[config.mk]
export PLATFORM = asap7
export DESIGN_NAME = arbiter_request_mux_flat
export DESIGN_NICKNAME = d
export VERILOG_FILES = /design/src/rtl/arbiter_request_mux_pkg.sv /design/src/rtl/arbiter_request_mux_if.sv /design/src/rtl/arbiter_request_mux_fifo.sv /design/src/rtl/arbiter_request_mux.sv /design/src/flat_wrapper.sv
export SDC_FILE = /design/constraint.sdc
export NUM_CORES = 1
export LEC_CHECK = 0
export BUFFER_PORTS_ARGS = -buffer_cell BUFx3_ASAP7_75t_R
export CAP_MARGIN = 20
export CORE_UTILIZATION = 50
export CORNER = TC
export CTS_CLUSTER_SIZE = 28
export DETAILED_ROUTE_END_ITERATION = 6
export PLACE_DENSITY = 0.7
export SLEW_MARGIN = 10
export SYNTH_ARGS = -nofsm -noshare
export SYNTH_HDL_FRONTEND = slang
export SYNTH_SLANG_ARGS = --single-unit
[constraint.sdc]
# times in ps, capacitances in fF
create_clock -name ap_clk -period 440 [get_ports ap_clk]
set_clock_uncertainty 10 [all_clocks]
set_input_delay 22 -clock ap_clk [delete_from_list [all_inputs] [get_ports ap_clk]]
set_output_delay 22 -clock ap_clk [all_outputs]
set_load 5 [all_outputs]
[src/rtl/arbiter_request_mux_pkg.sv]
// Shared definitions for the arbiter request funnel.
//   clog2               : ceiling log2 helper used to size selects, pointers and counts
//   ARB_REQ_MUX_HEADROOM: FIFO slots held back for beats granted while arb_enable is low
//   fifo_count_t        : occupancy type for the default FIFO depth (0..DEPTH inclusive)
//   fifo_state_e        : FIFO occupancy class
//   headroom_e          : arbiter throttle state
package arbiter_request_mux_pkg;

    function automatic int clog2(input int value);
        int result;
        result = 0;
        for (int v = value - 1; v > 0; v = v >> 1) begin
            result++;
        end
        return result;
    endfunction

    // The arbiter can keep granting for up to 3 cycles after arb_enable falls.
    localparam int ARB_REQ_MUX_HEADROOM   = 3;
    localparam int ARB_REQ_MUX_FIFO_DEPTH = 8;

    typedef logic [clog2(ARB_REQ_MUX_FIFO_DEPTH):0] fifo_count_t;

    typedef enum logic [1:0] {
        FIFO_EMPTY   = 2'd0,
        FIFO_PARTIAL = 2'd1,
        FIFO_FULL    = 2'd2
    } fifo_state_e;

    typedef enum logic {
        HR_THROTTLED = 1'b0,
        HR_ENABLED   = 1'b1
    } headroom_e;

endpackage

[src/rtl/arbiter_request_mux_if.sv]
// Handshake bundle between the input channels, the tree arbiter and the
// downstream consumer of the funnel.
//   in_valid/in_data/in_ready        : per-channel beat handshake (channel i at [i*DATA_W +: DATA_W])
//   arb_req/arb_enable               : request vector and enable towards the arbiter
//   arb_grant/arb_select/arb_valid   : registered grant returned by the arbiter
//   out_valid/out_data/out_ready     : output beat handshake
// slave  : the funnel's view
// master : the environment's view (channels, arbiter and consumer)
interface arbiter_request_mux_if #(
    parameter int NUM_CH = 4,
    parameter int SEL_W  = 2,
    parameter int DATA_W = 64
);
    logic [NUM_CH-1:0]        in_valid;
    logic [NUM_CH*DATA_W-1:0] in_data;
    logic [NUM_CH-1:0]        in_ready;
    logic [NUM_CH-1:0]        arb_req;
    logic                     arb_enable;
    logic [NUM_CH-1:0]        arb_grant;
    logic [SEL_W-1:0]         arb_select;
    logic                     arb_valid;
    logic                     out_valid;
    logic [DATA_W-1:0]        out_data;
    logic                     out_ready;

    modport slave (
        input  in_valid, in_data, arb_grant, arb_select, arb_valid, out_ready,
        output in_ready, arb_req, arb_enable, out_valid, out_data
    );

    modport master (
        output in_valid, in_data, arb_grant, arb_select, arb_valid, out_ready,
        input  in_ready, arb_req, arb_enable, out_valid, out_data
    );
endinterface

[src/rtl/arbiter_request_mux_fifo.sv]
// Synchronous first-word-fall-through FIFO with explicit occupancy counter.
//   ap_clk, areset      : clock, asynchronous active-high reset (drops contents)
//   push, push_data     : write strobe and data (ignored when full)
//   full                : count == DEPTH
//   rd_valid, rd_data   : head entry, valid whenever not empty (data reads 0 when empty)
//   rd_ready            : consumer accepts the head entry
//   count               : current occupancy, 0..DEPTH
module arbiter_request_mux_fifo
    import arbiter_request_mux_pkg::*;
#(
    parameter  int WIDTH = 64,
    parameter  int DEPTH = 8,
    localparam int PTR_W = clog2(DEPTH),
    localparam int CNT_W = PTR_W + 1
) (
    input  logic             ap_clk,
    input  logic             areset,
    input  logic             push,
    input  logic [WIDTH-1:0] push_data,
    output logic             full,
    output logic             rd_valid,
    output logic [WIDTH-1:0] rd_data,
    input  logic             rd_ready,
    output logic [CNT_W-1:0] count
);

    logic [WIDTH-1:0] mem [DEPTH];
    logic [PTR_W-1:0] wr_ptr;
    logic [PTR_W-1:0] rd_ptr;
    logic [CNT_W-1:0] count_q;
    fifo_state_e      state;
    logic             wr_en;
    logic             rd_en;

    always_comb begin
        if (count_q == '0) begin
            state = FIFO_EMPTY;
        end else if (count_q == CNT_W'(DEPTH)) begin
            state = FIFO_FULL;
        end else begin
            state = FIFO_PARTIAL;
        end
    end

    assign full     = (state == FIFO_FULL);
    assign rd_valid = (state != FIFO_EMPTY);
    assign rd_data  = rd_valid ? mem[rd_ptr] : '0;
    assign count    = count_q;

    assign wr_en = push && !full;
    assign rd_en = rd_valid && rd_ready;

    // Storage needs no reset: nothing is read until count says it was written.
    always_ff @(posedge ap_clk) begin
        if (wr_en) begin
            mem[wr_ptr] <= push_data;
        end
    end

    // Pointers wrap naturally because DEPTH is a power of two.
    always_ff @(posedge ap_clk or posedge areset) begin
        if (areset) begin
            wr_ptr  <= '0;
            rd_ptr  <= '0;
            count_q <= '0;
        end else begin
            if (wr_en) begin
                wr_ptr <= wr_ptr + PTR_W'(1);
            end
            if (rd_en) begin
                rd_ptr <= rd_ptr + PTR_W'(1);
            end
            case ({wr_en, rd_en})
                2'b10:   count_q <= count_q + CNT_W'(1);
                2'b01:   count_q <= count_q - CNT_W'(1);
                default: count_q <= count_q;
            endcase
        end
    end

endmodule

[src/rtl/arbiter_request_mux.sv]
// N-to-1 request funnel around the tree arbiter. Presents the channel valids
// to the arbiter, accepts one beat per cycle from the granted channel into an
// output FIFO, and throttles the arbiter early enough that grants arriving
// after the throttle still fit.
//   ap_clk, areset : clock, asynchronous active-high reset
//   bus            : channel / arbiter / output handshake bundle (slave view)
//   fifo_count     : output FIFO occupancy
//   err_grant      : sticky flag, grant vector disagreed with encoded select
module arbiter_request_mux
    import arbiter_request_mux_pkg::*;
#(
    parameter  int NUM_CH     = 4,
    parameter  int SEL_W      = 2,
    parameter  int DATA_W     = 64,
    parameter  int FIFO_DEPTH = 8,
    localparam int CNT_W      = clog2(FIFO_DEPTH) + 1
) (
    input  logic               ap_clk,
    input  logic               areset,
    arbiter_request_mux_if.slave bus,
    output logic [CNT_W-1:0]   fifo_count,
    output logic               err_grant
);

    // Highest committed occupancy that still leaves room for the beat being
    // written plus every grant the arbiter may still issue after throttling.
    localparam int HEADROOM_LIMIT = FIFO_DEPTH - ARB_REQ_MUX_HEADROOM - 1;

    logic [SEL_W-1:0]  sel;
    logic [NUM_CH-1:0] sel_onehot;
    logic [DATA_W-1:0] sel_data;
    logic              fifo_full;
    logic              take;
    logic [CNT_W:0]    committed;
    headroom_e         hr_state;

    assign sel        = bus.arb_select;
    assign sel_onehot = NUM_CH'(1) << sel;
    assign sel_data   = bus.in_data[int'(sel)*DATA_W +: DATA_W];

    // A grant to a channel that has since dropped valid is simply ignored.
    assign take = !areset && bus.arb_valid && bus.arb_grant[sel]
               && bus.in_valid[sel] && !fifo_full;

    assign bus.in_ready = take ? sel_onehot : '0;
    assign bus.arb_req  = areset ? '0 : bus.in_valid;

    arbiter_request_mux_fifo #(
        .WIDTH (DATA_W),
        .DEPTH (FIFO_DEPTH)
    ) u_fifo (
        .ap_clk    (ap_clk),
        .areset    (areset),
        .push      (take),
        .push_data (sel_data),
        .full      (fifo_full),
        .rd_valid  (bus.out_valid),
        .rd_data   (bus.out_data),
        .rd_ready  (bus.out_ready),
        .count     (fifo_count)
    );

    // Pops are deliberately not credited: only the current count plus this
    // cycle's write decide whether the arbiter may keep granting.
    assign committed = {1'b0, fifo_count} + {{CNT_W{1'b0}}, take};

    always_ff @(posedge ap_clk or posedge areset) begin
        if (areset) begin
            hr_state <= HR_THROTTLED;
        end else if (committed <= (CNT_W+1)'(HEADROOM_LIMIT)) begin
            hr_state <= HR_ENABLED;
        end else begin
            hr_state <= HR_THROTTLED;
        end
    end

    assign bus.arb_enable = (hr_state == HR_ENABLED);

    always_ff @(posedge ap_clk or posedge areset) begin
        if (areset) begin
            err_grant <= 1'b0;
        end else if (bus.arb_valid && (bus.arb_grant != sel_onehot)) begin
            err_grant <= 1'b1;
        end
    end

endmodule

[src/flat_wrapper.sv]
// flat-port wrapper written by rule: the top's interface ports become plain ports
module arbiter_request_mux_flat import arbiter_request_mux_pkg::*;
#(
    parameter  int NUM_CH     = 4,
    parameter  int SEL_W      = 2,
    parameter  int DATA_W     = 64,
    parameter  int FIFO_DEPTH = 8,
    localparam int CNT_W      = clog2(FIFO_DEPTH) + 1
)
  (ap_clk, areset, fifo_count, err_grant, bus_in_valid, bus_in_data, bus_arb_grant, bus_arb_select, bus_arb_valid, bus_out_ready, bus_in_ready, bus_arb_req, bus_arb_enable, bus_out_valid, bus_out_data);
  arbiter_request_mux_if #(.NUM_CH(NUM_CH), .SEL_W(SEL_W), .DATA_W(DATA_W)) bus_i ();
  input  logic ap_clk;
  input  logic areset;
  output logic [CNT_W-1:0] fifo_count;
  output logic err_grant;
  input wire logic [$bits(bus_i.in_valid)-1:0] bus_in_valid;
  input wire logic [$bits(bus_i.in_data)-1:0] bus_in_data;
  input wire logic [$bits(bus_i.arb_grant)-1:0] bus_arb_grant;
  input wire logic [$bits(bus_i.arb_select)-1:0] bus_arb_select;
  input wire logic [$bits(bus_i.arb_valid)-1:0] bus_arb_valid;
  input wire logic [$bits(bus_i.out_ready)-1:0] bus_out_ready;
  output wire logic [$bits(bus_i.in_ready)-1:0] bus_in_ready;
  output wire logic [$bits(bus_i.arb_req)-1:0] bus_arb_req;
  output wire logic [$bits(bus_i.arb_enable)-1:0] bus_arb_enable;
  output wire logic [$bits(bus_i.out_valid)-1:0] bus_out_valid;
  output wire logic [$bits(bus_i.out_data)-1:0] bus_out_data;
  assign bus_i.in_valid = bus_in_valid;
  assign bus_i.in_data = bus_in_data;
  assign bus_i.arb_grant = bus_arb_grant;
  assign bus_i.arb_select = bus_arb_select;
  assign bus_i.arb_valid = bus_arb_valid;
  assign bus_i.out_ready = bus_out_ready;
  assign bus_in_ready = bus_i.in_ready;
  assign bus_arb_req = bus_i.arb_req;
  assign bus_arb_enable = bus_i.arb_enable;
  assign bus_out_valid = bus_i.out_valid;
  assign bus_out_data = bus_i.out_data;
  arbiter_request_mux #(.NUM_CH(NUM_CH), .SEL_W(SEL_W), .DATA_W(DATA_W), .FIFO_DEPTH(FIFO_DEPTH)) u_core (.ap_clk(ap_clk), .areset(areset), .bus(bus_i), .fifo_count(fifo_count), .err_grant(err_grant));
endmodule
==> results of run 1 <==
[flip-flops by register name (all words and copies together), names as in the netlist]
register and flops:
u_core.bus.arb_enable 1, u_core.u_fifo.mem 512, u_core.u_fifo.wr_ptr 3, u_core.err_grant 1
u_core.u_fifo.count 4, u_core.u_fifo.rd_ptr 3
[worst register-to-register path, stage by stage, from the launching register on]
cell and delay (ps):
DFFASRHQNx1 71, NAND3x1 35, OA211x2 36, OA31x2 54, BUFx3 35, AND3x1 38, BUFx6f 45, AND2x2 51
AOI21x1 9
[per-layer routing]
metal  track usage  vias to the layer above  share of wire
M1               -                    11600              -
M2           0.294                    16800           0.38
M3           0.254                     1828           0.49
M4          0.0313                      206           0.11
M5          0.0180                        6          0.023
M6               0                        4              0
M7               0                        -        0.00069
[path summary, 6_finish.rpt]
path,slack [ps],end,depth (start not counted)
worst max-delay path,-18,bus_out_data[3],7
worst min-delay path,2,u_core.u_fifo.mem[5][60],6
worst max register to register,40,u_core.u_fifo.mem[6][30],8
worst min register to register,43,u_core.u_fifo.mem[4][34],1
max in group asynchronous,380,u_core.u_fifo.rd_ptr[1],7
min in group asynchronous,4,u_core.u_fifo.count[3],7
[cell usage in the layout (no fill, tap or decap), drive strengths merged, types with 2 or more instances in the layout]
cell       Yosys  final
NOR2          67     67
CKINVDC        0      2
OAI21         64     64
AO21         195    195
NAND2        520    520
DFFASRHQN     12     12
AOI21        257    257
BUF          328    719
AND4           4      4
XNOR2          8      8
OA21         258    258
OR2           66     66
OA211        322    322
TIEHI          1     12
OR4            3      3
DFFHQN       512    512
AND3          12     12
OR3           70     70
AND2         268    268
INV          340    345
[repair_timing]
action | in CTS | in global routing
endpoints found under the hold margin | 522 | 2
hold buffers | 237 | 1
setup endpoints to repair | 62 | 64
cloned | 0 | 13
resized for setup | 19 | 79
pin swaps | 7 | 33
setup buffers | 1 | 15
[cells by family (layout without fill, tap and decap cells)]
family | count (synthesis) | count (layout) | synth area share
DFF | 524 | 524 | 0.380
adders and majority gates | 1 | 1 | 0.000504
other | 1 | 12 | 0.000108
and+or+nand+nor | 1012 | 1012 | 0.219
AOI/OAI and AO/OA | 1100 | 1100 | 0.294
xor gates and xnor gates | 8 | 8 | 0.00317
buffers and inverters | 668 | 1066 | 0.103
[metrics by stage]
stage          hold WS [ps]  utilization  setup slack (ps)  TNS (ps)  cell area [sq um]
2_1_floorplan          5.60            -              72.1         0                406
3_3_place_gp           39.4        0.527              57.9         0                425
3_5_place_dp           39.5        0.527              47.3         0                425
4_1_cts              0.0208        0.567             -4.96     -41.4                456
5_1_grt               0.103        0.577             -3.89     -22.9                465
6_report               2.05        0.577             -17.9     -44.5                465
[area by class of cell]
| type | count | area (sq um) | area share |
|---|---|---|---|
| clock buffer | 47 | 12.7 | 0.0274 |
| clock inverter | 7 | 1.14 | 0.00245 |
| inverter | 340 | 15.1 | 0.0324 |
| multi-input combinational | 2121 | 210 | 0.451 |
| sequential | 524 | 154 | 0.331 |
| tap | 263 | 7.67 | 0.0165 |
| tie | 12 | 0.525 | 0.00113 |
| timing repair buffer | 672 | 64.0 | 0.138 |
[power groups by stage]
stage / combinational [mW] / clock, mW / sequential (mW)
2_1_floorplan: 2.75 / 0 / 2.70
6_report: 3.69 / 1.13 / 2.68
3_5_place_dp: 3.35 / 0 / 2.75
3_3_place_gp: 3.32 / 0 / 2.74
4_1_cts: 3.43 / 1.13 / 2.69
5_1_grt: 3.83 / 1.17 / 2.71
==> summary.md, run 1 <==
| Metric | Value |
|---|---|
| Number of maximum-capacitance constraint violations | 0 |
| Net switching power of the design | 2.63 mW |
| Weighted congestion at the end of routability-driven global placement | 0.564 |
| Sequential element share of the synthesized area | 0.380 |
| Wirelength, routed | 10100 microns |
| Most instantiated library cell after synthesis | NAND2x1 |
| DP Wirelength | 6050 microns |
| Biggest area contributors in the synthesized netlist | DFFHQNx1 37%, NAND2x1 11%, OA211x2 9.3%, AOI21x1 7.4%, OA21x2 6.5% |
| Synth area leader | DFFHQNx1 |
| Die X | 30.5 microns |
| Biggest cell delay along the critical path | 68 ps |
| WL M4 | 1110 microns |
| Critical-path cell with the highest stage delay | OA211x2 |
| Status | finished, violations left |
| Critical path class | reg -> out |
| DR WL M3 | 4960 microns |
| Number of antenna cells inserted | 0 |
| Buffers from clock root to sink, at most | 3 |
| Critical Path End Type | output pin |
| Synth Area per Inst | 0.122 sq um |
| Overflow after GRT | 0 |
| Fraction of power consumed by the clock network | 0.151 |
| Non-filler instance count after layout | 3986 |
| Wire length of the first global-routing pass | 14900 microns |
| Placeable core area | 805 sq um |
| Tcrit/Tclk final | 1.04 |
| Area added between synthesis and finish | 14.7% |
| Post-synth design cell area | 405 sq um |
| Total Routing Usage GR | 0.123 |
| Worst min-delay path class | in -> reg |
| Ports placed on the boundary | 349 |
| Total instance count after detailed placement | 3664 |
| Proportion of netlist area held by the largest area contributor | 0.369 |
| Proportion of register bits with asynchronous set or reset after synthesis | 0.0229 |
| Endpoint required time on the critical path | 408 ps |
| TritonCTS buffer count | 29 |
| Power density cells | 16100 nW/um^2 |
| Number of distinct library cell variants in the gate-level netlist after synthesis | 33 |
| Int Pwr | 4.87 mW |
| Sum of internal, switching and leakage power | 7.50 mW |
| Worst setup margin | -17.9 ps |
| Port buffer count | 348 |
| Peak supply drop | 7180 uV |
| Share of power burned in combinational logic | 0.492 |
| Top FF cell, synth | DFFHQNx1 |
| Register bit total from synthesis | 524 |
| Final Max Tran Viols | 0 |
| Critical Path Source Type | flip-flop |
| CP delay by family, top | compound AO/OA/AOI/OAI gates |
| Total number of H-tree levels | 1 |
| Via count of the routed design | 30400 |
| Clock root buffer | BUFx8 |
| Final Hold Fails | 0 |
| Number of global-route vias before repair | 27600 |
| Post-DR vias/cell | 7.63 |
| Row count | 105 |
| CTS tree | done |
| Worst Path Arrival | 426 ps |
| Floorplan die height | 30.5 microns |
| Drc violations | 0 |
| Worst Min Path Start | bus_in_data[252] |
| Reg-to-reg startpoint | u_core.u_fifo.count[1] |
| Gate Count Post-Synth | 3314 |
| Sequential power share | 0.358 |
| Largest driver fanout on the critical path | 47 |
| M2 layer wirelength in the final routing | 3830 microns |
| Total setup violations reported at the end of the flow | 5 |
| Worst Max-Slew Pin Slew | 231 ps |
| Worst-path cell chain | BUFx6f > BUFx12f > BUFx12f > OA211x2 > OR3x1 > OA211x2 > BUFx3 |
| Die ar. | 928 sq um |
| Starting density of the core | 0.503 |
| Clock transition at the register clock pins on the worst setup and hold paths after CTS | 20 ps |
| Period minus WS final | 458 ps |
| Detail Route Antenna Nets | 0 |
| Failing checks | setup timing |
| Total buffers and inverters traversed by the critical path | 4 |
| Max Clk Rate | 2180 MHz |
| Share of post-route cells with drive strength above 1 | 0.447 |
| Clock latency of the later-clocked register in the worst-skew pair | 104 ps |
| Maximum number of pins on one net before global-route repair | 122 |
| Filler cells | 4050 |
| Number of clock sinks | 524 |
| List of most frequent post-synthesis cells | 518 x NAND2x1, 512 x DFFHQNx1, 339 x INVx1 |
| Yosys warnings | 1 |
| Detail-routed net length per standard cell | 2.54 microns |
| Switching share of power | 0.350 |
| Number of detailed-route iterations in the first pass | 4 |
| Final net count | 3971 |
| Static leakage power | 445 nW |
| Drt first-iter violations | 716 |
| Startpoint of the worst setup timing path | u_core.u_fifo.rd_ptr[1] |
| Worst slew margin | 0.277 |
No activity file was read; power rests on OpenSTA's default activity.
==> run 2: changes to the inputs <==
--- a/config.mk
+++ b/config.mk
@@ -7,11 +7,14 @@
 export LEC_CHECK = 0
 export BUFFER_PORTS_ARGS = -buffer_cell BUFx3_ASAP7_75t_R
 export CAP_MARGIN = 20
-export CORE_UTILIZATION = 50
+export CELL_PAD_IN_SITES_DETAIL_PLACEMENT = 0
+export CELL_PAD_IN_SITES_GLOBAL_PLACEMENT = 1
+export CORE_MARGIN = 0.75
+export CORE_UTILIZATION = 37
 export CORNER = TC
 export CTS_CLUSTER_SIZE = 28
 export DETAILED_ROUTE_END_ITERATION = 6
-export PLACE_DENSITY = 0.7
+export PLACE_DENSITY = 0.67
 export SLEW_MARGIN = 10
 export SYNTH_ARGS = -nofsm -noshare
 export SYNTH_HDL_FRONTEND = slang
==> run 2 against run 1 <==
Count of clock-buffer cells in the layout fell by 1; sequential share of layout area shrank 0.37 points; core utilization shrank 15 points; the flow still finishes with violations (setup timing); final cell count is 2.8% higher; critical endpoint is now bus_out_data[6]; routed wire length grew 5.5%; die area increased by 29%; non-clock buffer count grew 67; flip-flop and latch count did not move.
==> summary.md, run 2 (synthesized netlist as in run 1, its figures left out) <==
| Metric | Value |
|---|---|
| Power density cells | 16000 nW/um^2 |
| Wire length of the first global-routing pass | 15400 microns |
| Sum of internal, switching and leakage power | 7.51 mW |
| Critical path class | reg -> out |
| Worst Path Arrival | 416 ps |
| Most frequent standard cell in the layout excluding fill and tap cells | NAND2x1 |
| Endpoint required time on the critical path | 408 ps |
| Detail-routed net length per standard cell | 2.61 microns |
| TritonCTS buffer count | 30 |
| Global-route M4 utilization | 0.0195 |
| Worst min-delay path class | in -> reg |
| Port buffer count | 348 |
| M3 track demand over resource in global routing | 0.202 |
| Total setup violations reported at the end of the flow | 16 |
| Finished layout cell area | 470 sq um |
| Failing checks | setup timing |
| Setup repair after global routing missed its margin | true |
| Clock latency of the later-clocked register in the worst-skew pair | 103 ps |
| Worst min-delay path endpoint | u_core.u_fifo.mem[5][21] |
| Total number of H-tree levels | 1 |
| Critical Path End Type | output pin |
| Post-route worst hold slack | 4.99 ps |
| Endpoint of the worst register-to-register path | u_core.u_fifo.mem[7][35] |
| Weighted congestion at the end of routability-driven global placement | 0.538 |
| Flip-flop count of the largest register, all copies and words added | 512 |
| Drc violations | 0 |
| Filler cells | 5578 |
| Overflow after GRT | 0 |
| Tcrit/Tclk final | 1.02 |
| Number of antenna cells inserted | 0 |
| Buffers from clock root to sink, at most | 3 |
| Peak supply drop | 6410 uV |
| Fraction of power consumed by the clock network | 0.149 |
| Area added between synthesis and finish | 16.0% |
| Worst Min Path Start | bus_in_data[85] |
| Share of power burned in combinational logic | 0.494 |
| Worst slew margin | 0.415 |
| Final Max Tran Viols | 0 |
| Row count | 122 |
| Die ar. | 1200 sq um |
| Die X | 34.6 microns |
| Final Hold Fails | 0 |
| Leading cell types in the layout, fill and taps excluded | 514 x NAND2x1, 512 x DFFHQNx1, 352 x BUFx3, 334 x INVx1, 322 x OA211x2 |
| Worst setup margin | -8.43 ps |
| Clock transition at the register clock pins on the worst setup and hold paths after CTS | 17 ps |
| Critical-path cell with the highest stage delay | DFFASRHQNx1 |
| Reg-to-reg startpoint | u_core.u_fifo.count[1] |
| Worst-case register-to-register setup slack | 22 ps |
| Number of clock sinks | 524 |
| CP delay by family, top | compound AO/OA/AOI/OAI gates |
| Total buffers and inverters traversed by the critical path | 3 |
| Post-DR vias/cell | 7.42 |
| Net switching power of the design | 2.64 mW |
| Int Pwr | 4.87 mW |
| Final net count | 4039 |
| Clock root buffer | BUFx8 |
| Non-filler instance count after layout | 4097 |
| Status | finished, violations left |
| Worst-path cell chain | BUFx3 > BUFx16f > OA211x2 > OR3x1 > OA211x2 > BUFx3 |
| DP Wirelength | 6080 microns |
| Critical Path Source Type | flip-flop |
| Number of global-route vias before repair | 26600 |
| Number of detailed-route iterations in the first pass | 4 |
| Floorplan die height | 34.6 microns |
| Register name with the most flops | u_core.u_fifo.mem |
| GR M2 Demand/Resource | 0.265 |
| Number of maximum-capacitance constraint violations | 0 |
| Worst Max-Slew Pin Slew | 187 ps |
| Ports placed on the boundary | 349 |
| Static leakage power | 448 nW |
| Wirelength, routed | 10700 microns |
| Maximum number of pins on one net before global-route repair | 111 |
| Most crowded layer after global routing | M2 |
| Largest driver fanout on the critical path | 110 |
| Max Clk Rate | 2230 MHz |
| Share of post-route cells with drive strength above 1 | 0.457 |
| Total instance count after detailed placement | 3708 |
| Starting density of the core | 0.372 |
| Switching share of power | 0.352 |
| Detail Route Antenna Nets | 0 |
| CTS tree | done |
| Via count of the routed design | 30400 |
| Drt first-iter violations | 406 |
| DP Area | 427 sq um |
| Cells on worst reg2reg path | 6 |
| Number of cells on the worst hold path | 6 |
| Placeable core area | 1090 sq um |
| Period minus WS final | 448 ps |
| Sequential power share | 0.356 |
| Total Routing Usage GR | 0.103 |
| Biggest cell delay along the critical path | 73 ps |
==> run 2: changes by cell type in the layout (fill, tap and decap cells not counted), moves of 3 or more <==
| cell | delta |
|---|---|
| BUFx12f | -5 |
| BUFx10 | -4 |
| BUFx6f | +16 |
| BUFx3 | -9 |
| BUFx2 | +68 |
| INVx3 | +3 |
==> run 2: power by group through the flow <==
| stage | Sequential (mW) | Clock, mW | Combinational (mW) |
|---|---|---|---|
| 3_5_place_dp | 2.74 | 0 | 3.39 |
| 3_3_place_gp | 2.73 | 0 | 3.39 |
| 4_1_cts | 2.68 | 1.13 | 3.56 |
| 2_1_floorplan | 2.70 | 0 | 2.75 |
| 5_1_grt | 2.70 | 1.17 | 3.88 |
| 6_report | 2.68 | 1.12 | 3.71 |
==> run 2: final cells by class <==
type                            count  area, sq um  share of cell area
Clock inverter                      9        0.962             0.00205
Tie cell                           12        0.525             0.00112
Inverter                          340         15.0              0.0320
Sequential cell                   524          154               0.327
Tap cell                          306         8.92              0.0190
Timing Repair Buffer              739         68.4               0.146
Multi-Input combinational cell   2121          210               0.446
Clock buffer                       46         12.4              0.0264
==> run 2: metal layers <==
layer / up-vias / wire [microns]
M7: - / 0
M6: 0 / 0
M5: 0 / 229
M4: 220 / 842
M3: 1414 / 4950
M2: 17100 / 4670
M1: 11700 / -
==> run 2: how the worst max path moves through the flow <==
stage / from / endpoint / cells past startpoint
6_report: u_core.u_fifo.rd_ptr[0] / bus_out_data[6] / 6
5_1_grt: u_core.u_fifo.rd_ptr[0] / bus_out_data[14] / 6
4_1_cts: u_core.u_fifo.rd_ptr[1] / bus_out_data[37] / 6
3_5_place_dp: u_core.u_fifo.count[2] / u_core.u_fifo.mem[7][35] / 6
3_3_place_gp: u_core.u_fifo.count[2] / u_core.u_fifo.mem[7][34] / 6
2_1_floorplan: u_core.u_fifo.count[2] / u_core.u_fifo.count[2] / 10
==> run 2: through the flow <==
stage	utilization	worst slack [ps]	setup TNS [ps]
after detailed placement	0.392	42.3	0
after global routing	0.432	-29.1	-487
after floorplan	-	72.1	0
final	0.432	-8.43	-86.9
after global placement	0.392	42.9	0
after CTS	0.427	-0.573	-0.573
==> run 2: repair_timing <==
action / CTS / global route
setup buffers: 3 / 12
endpoints found under the setup margin: 64 / 64
hold buffers: 308 / 0
cloned: 4 / 7
pin swaps: 8 / 53
resized for setup: 30 / 66
endpoints found under the hold margin: 523 / 0
==> run 2: tightest hold or removal path, stage by stage <==
cell and delay, ps:
BUFx3 14, NAND2x1 7, OA211x2 22, AO21x1 35, NAND2x1 14, OA21x2 17
==> run 3: changes to the inputs <==
--- a/config.mk
+++ b/config.mk
@@ -9,12 +9,11 @@
 export CAP_MARGIN = 20
 export CELL_PAD_IN_SITES_DETAIL_PLACEMENT = 0
 export CELL_PAD_IN_SITES_GLOBAL_PLACEMENT = 1
-export CORE_MARGIN = 0.75
-export CORE_UTILIZATION = 37
+export CORE_MARGIN = 1
+export CORE_UTILIZATION = 47
 export CORNER = TC
-export CTS_CLUSTER_SIZE = 28
 export DETAILED_ROUTE_END_ITERATION = 6
-export PLACE_DENSITY = 0.67
+export PLACE_DENSITY = 0.82
 export SLEW_MARGIN = 10
 export SYNTH_ARGS = -nofsm -noshare
 export SYNTH_HDL_FRONTEND = slang
==> run 3 against run 2 <==
The run still ends with setup timing unresolved; maximum frequency shrank 2.1%; hold slack worse by 1.1 ps; routed wire length is 7.9% lower; via count fell by 1.9%; non-clock buffer count fell by 106; global-route usage is 1.0 points higher; flip-flop and latch count unchanged; worst setup slack got worse by 9.7 ps; clock power decreased by 5%; core utilization grew 10 points; combinational power shrank 3%.
==> summary.md, run 3 (synthesized netlist as in run 1, its figures left out) <==
| Metric | Value |
|---|---|
| Status | finished, violations left |
| Failing checks | setup timing |
| Worst setup margin | -18.1 ps |
| Number of detailed-route iterations in the first pass | 4 |
| Critical-path cell with the highest stage delay | DFFASRHQNx1 |
| Number of maximum-capacitance constraint violations | 0 |
| Power density cells | 16000 nW/um^2 |
| Area of combinational cells with multiple inputs | 210 sq um |
| Worst Path Arrival | 426 ps |
| Clock latency of the later-clocked register in the worst-skew pair | 102 ps |
| Worst slew margin | 0.330 |
| Critical path class | reg -> out |
| Reg-to-reg startpoint | u_core.u_fifo.count[1] |
| Port buffer count | 348 |
| Startpoint of the worst setup timing path | u_core.u_fifo.rd_ptr[1] |
| Clock root buffer | BUFx8 |
| Worst min-delay path class | in -> reg |
| Die X | 31.4 microns |
| Combined flip-flop and latch cell area | 154 sq um |
| Final Max Tran Viols | 0 |
| Sum of internal, switching and leakage power | 7.33 mW |
| Worst-path cell chain | BUFx6f > BUFx3 > BUFx16f > NOR2x1 > AO21x1 > AO21x1 > OA211x2 > BUFx3 |
| Starting density of the core | 0.474 |
| Buffers from clock root to sink, at most | 3 |
| Drt first-iter violations | 616 |
| Detail Route Antenna Nets | 0 |
| Weighted congestion at the end of routability-driven global placement | 0.553 |
| Maximum number of pins on one net before global-route repair | 105 |
| Die ar. | 983 sq um |
| Static leakage power | 436 nW |
| Worst Min Path Start | bus_in_data[12] |
| Register name with the most flops | u_core.u_fifo.mem |
| Clock transition at the register clock pins on the worst setup and hold paths after CTS | 20 ps |
| Overflow after GRT | 0 |
| Number of antenna cells inserted | 0 |
| Worst Max-Slew Pin Slew | 215 ps |
| Floorplan die height | 31.4 microns |
| Total number of H-tree levels | 1 |
| DP Area | 426 sq um |
| Filler cells | 4475 |
| Drc violations | 0 |
| CTS tree | done |
| CP delay by family, top | buffers and inverters |
| Share of post-route cells with drive strength above 1 | 0.440 |
| Wire length of the first global-routing pass | 14500 microns |
| Number of global-route vias before repair | 26300 |
| Period minus WS final | 458 ps |
| Placeable core area | 855 sq um |
| Critical Path End Type | output pin |
| Post-route worst hold slack | 3.88 ps |
| Total buffers and inverters traversed by the critical path | 4 |
| Finished layout cell area | 458 sq um |
| Max Clk Rate | 2180 MHz |
| Total setup violations reported at the end of the flow | 15 |
| Leading cell types in the layout, fill and taps excluded | 518 x NAND2x1, 512 x DFFHQNx1, 377 x BUFx3, 333 x INVx1, 322 x OA211x2 |
| TritonCTS buffer count | 29 |
| Final Hold Fails | 0 |
| Ports placed on the boundary | 349 |
| Post-DR vias/cell | 7.55 |
| Final net count | 3932 |
| Largest driver fanout on the critical path | 60 |
| Number of clock sinks | 524 |
| Flip-flop count of the largest register, all copies and words added | 512 |
| Peak supply drop | 6930 uV |
| DP Wirelength | 5760 microns |
| Detail-routed net length per standard cell | 2.49 microns |
| Endpoint required time on the critical path | 408 ps |
| Setup repair after global routing missed its margin | true |
| Biggest cell delay along the critical path | 60 ps |
| Row count | 108 |
| Area added between synthesis and finish | 13.1% |
| Total Routing Usage GR | 0.113 |
| Critical Path Source Type | flip-flop |
| Tcrit/Tclk final | 1.04 |
| Via count of the routed design | 29800 |
| Wirelength, routed | 9840 microns |
| Most frequent standard cell in the layout excluding fill and tap cells | NAND2x1 |
-- run 3: metal layers --
metal	share of wire	vias to the layer above	routed length, microns	global-route usage
M1	-	11500	-	-
M2	0.41	16400	4010	0.288
M3	0.46	1692	4570	0.221
M4	0.10	245	1030	0.0255
M5	0.023	2	226	0.0180
M6	0.00030	0	3	0
M7	0	-	0	0
-- run 3: worst min-delay path, cell delays in order --
cell	delay [ps]
BUFx3	14
INVx1	6
OA211x2	23
AO21x1	33
NAND2x1	13
OA21x2	18
-- run 3: final timing paths --
path                                             to  slack (ps)  cells past startpoint
setup / recovery                   bus_out_data[44]         -18                      8
hold / removal             u_core.u_fifo.mem[7][12]           4                      6
setup reg to reg           u_core.u_fifo.mem[7][34]          24                      6
hold reg to reg            u_core.u_fifo.mem[1][14]          43                      1
max in group asynchronous   u_core.u_fifo.rd_ptr[0]         378                      7
min in group asynchronous    u_core.u_fifo.count[1]           9                      7
-- run 3: power by group --
| group | switching (mW) | internal [mW] | total (mW) |
|---|---|---|---|
| sequential | 0.302 | 2.37 | 2.68 |
| combinational | 1.77 | 1.82 | 3.60 |
| clock | 0.510 | 0.553 | 1.06 |
-- run 3: per-stage QoR --
stage          setup slack, ps  instances  TNS, ps   util
2_1_floorplan             72.1       3325        0      -
3_3_place_gp              51.9       3674        0  0.498
3_5_place_dp              44.9       3674        0  0.498
4_1_cts                 -0.797       3937    -2.18  0.532
5_1_grt                  -10.1       3954    -84.2  0.536
6_report                 -18.1       3954     -154  0.536
-- run 3: timing repair --
action                                  CTS  global route
gates resized for setup                  31            18
gates cloned                              3            10
hold buffers                            202             0
endpoints found under the hold margin   511             0
endpoints found under the setup margin   64            64
pin swaps                                19             4
setup buffers                             5             7
-- run 3: layout make-up --
cell class	count	area share
Clock buffer	44	0.0250
Timing Repair Buffer	633	0.129
Inverter	340	0.0327
Multi-Input combinational cell	2121	0.457
Tie cell	12	0.00115
Sequential cell	524	0.336
Clock inverter	9	0.00185
Tap cell	271	0.0172
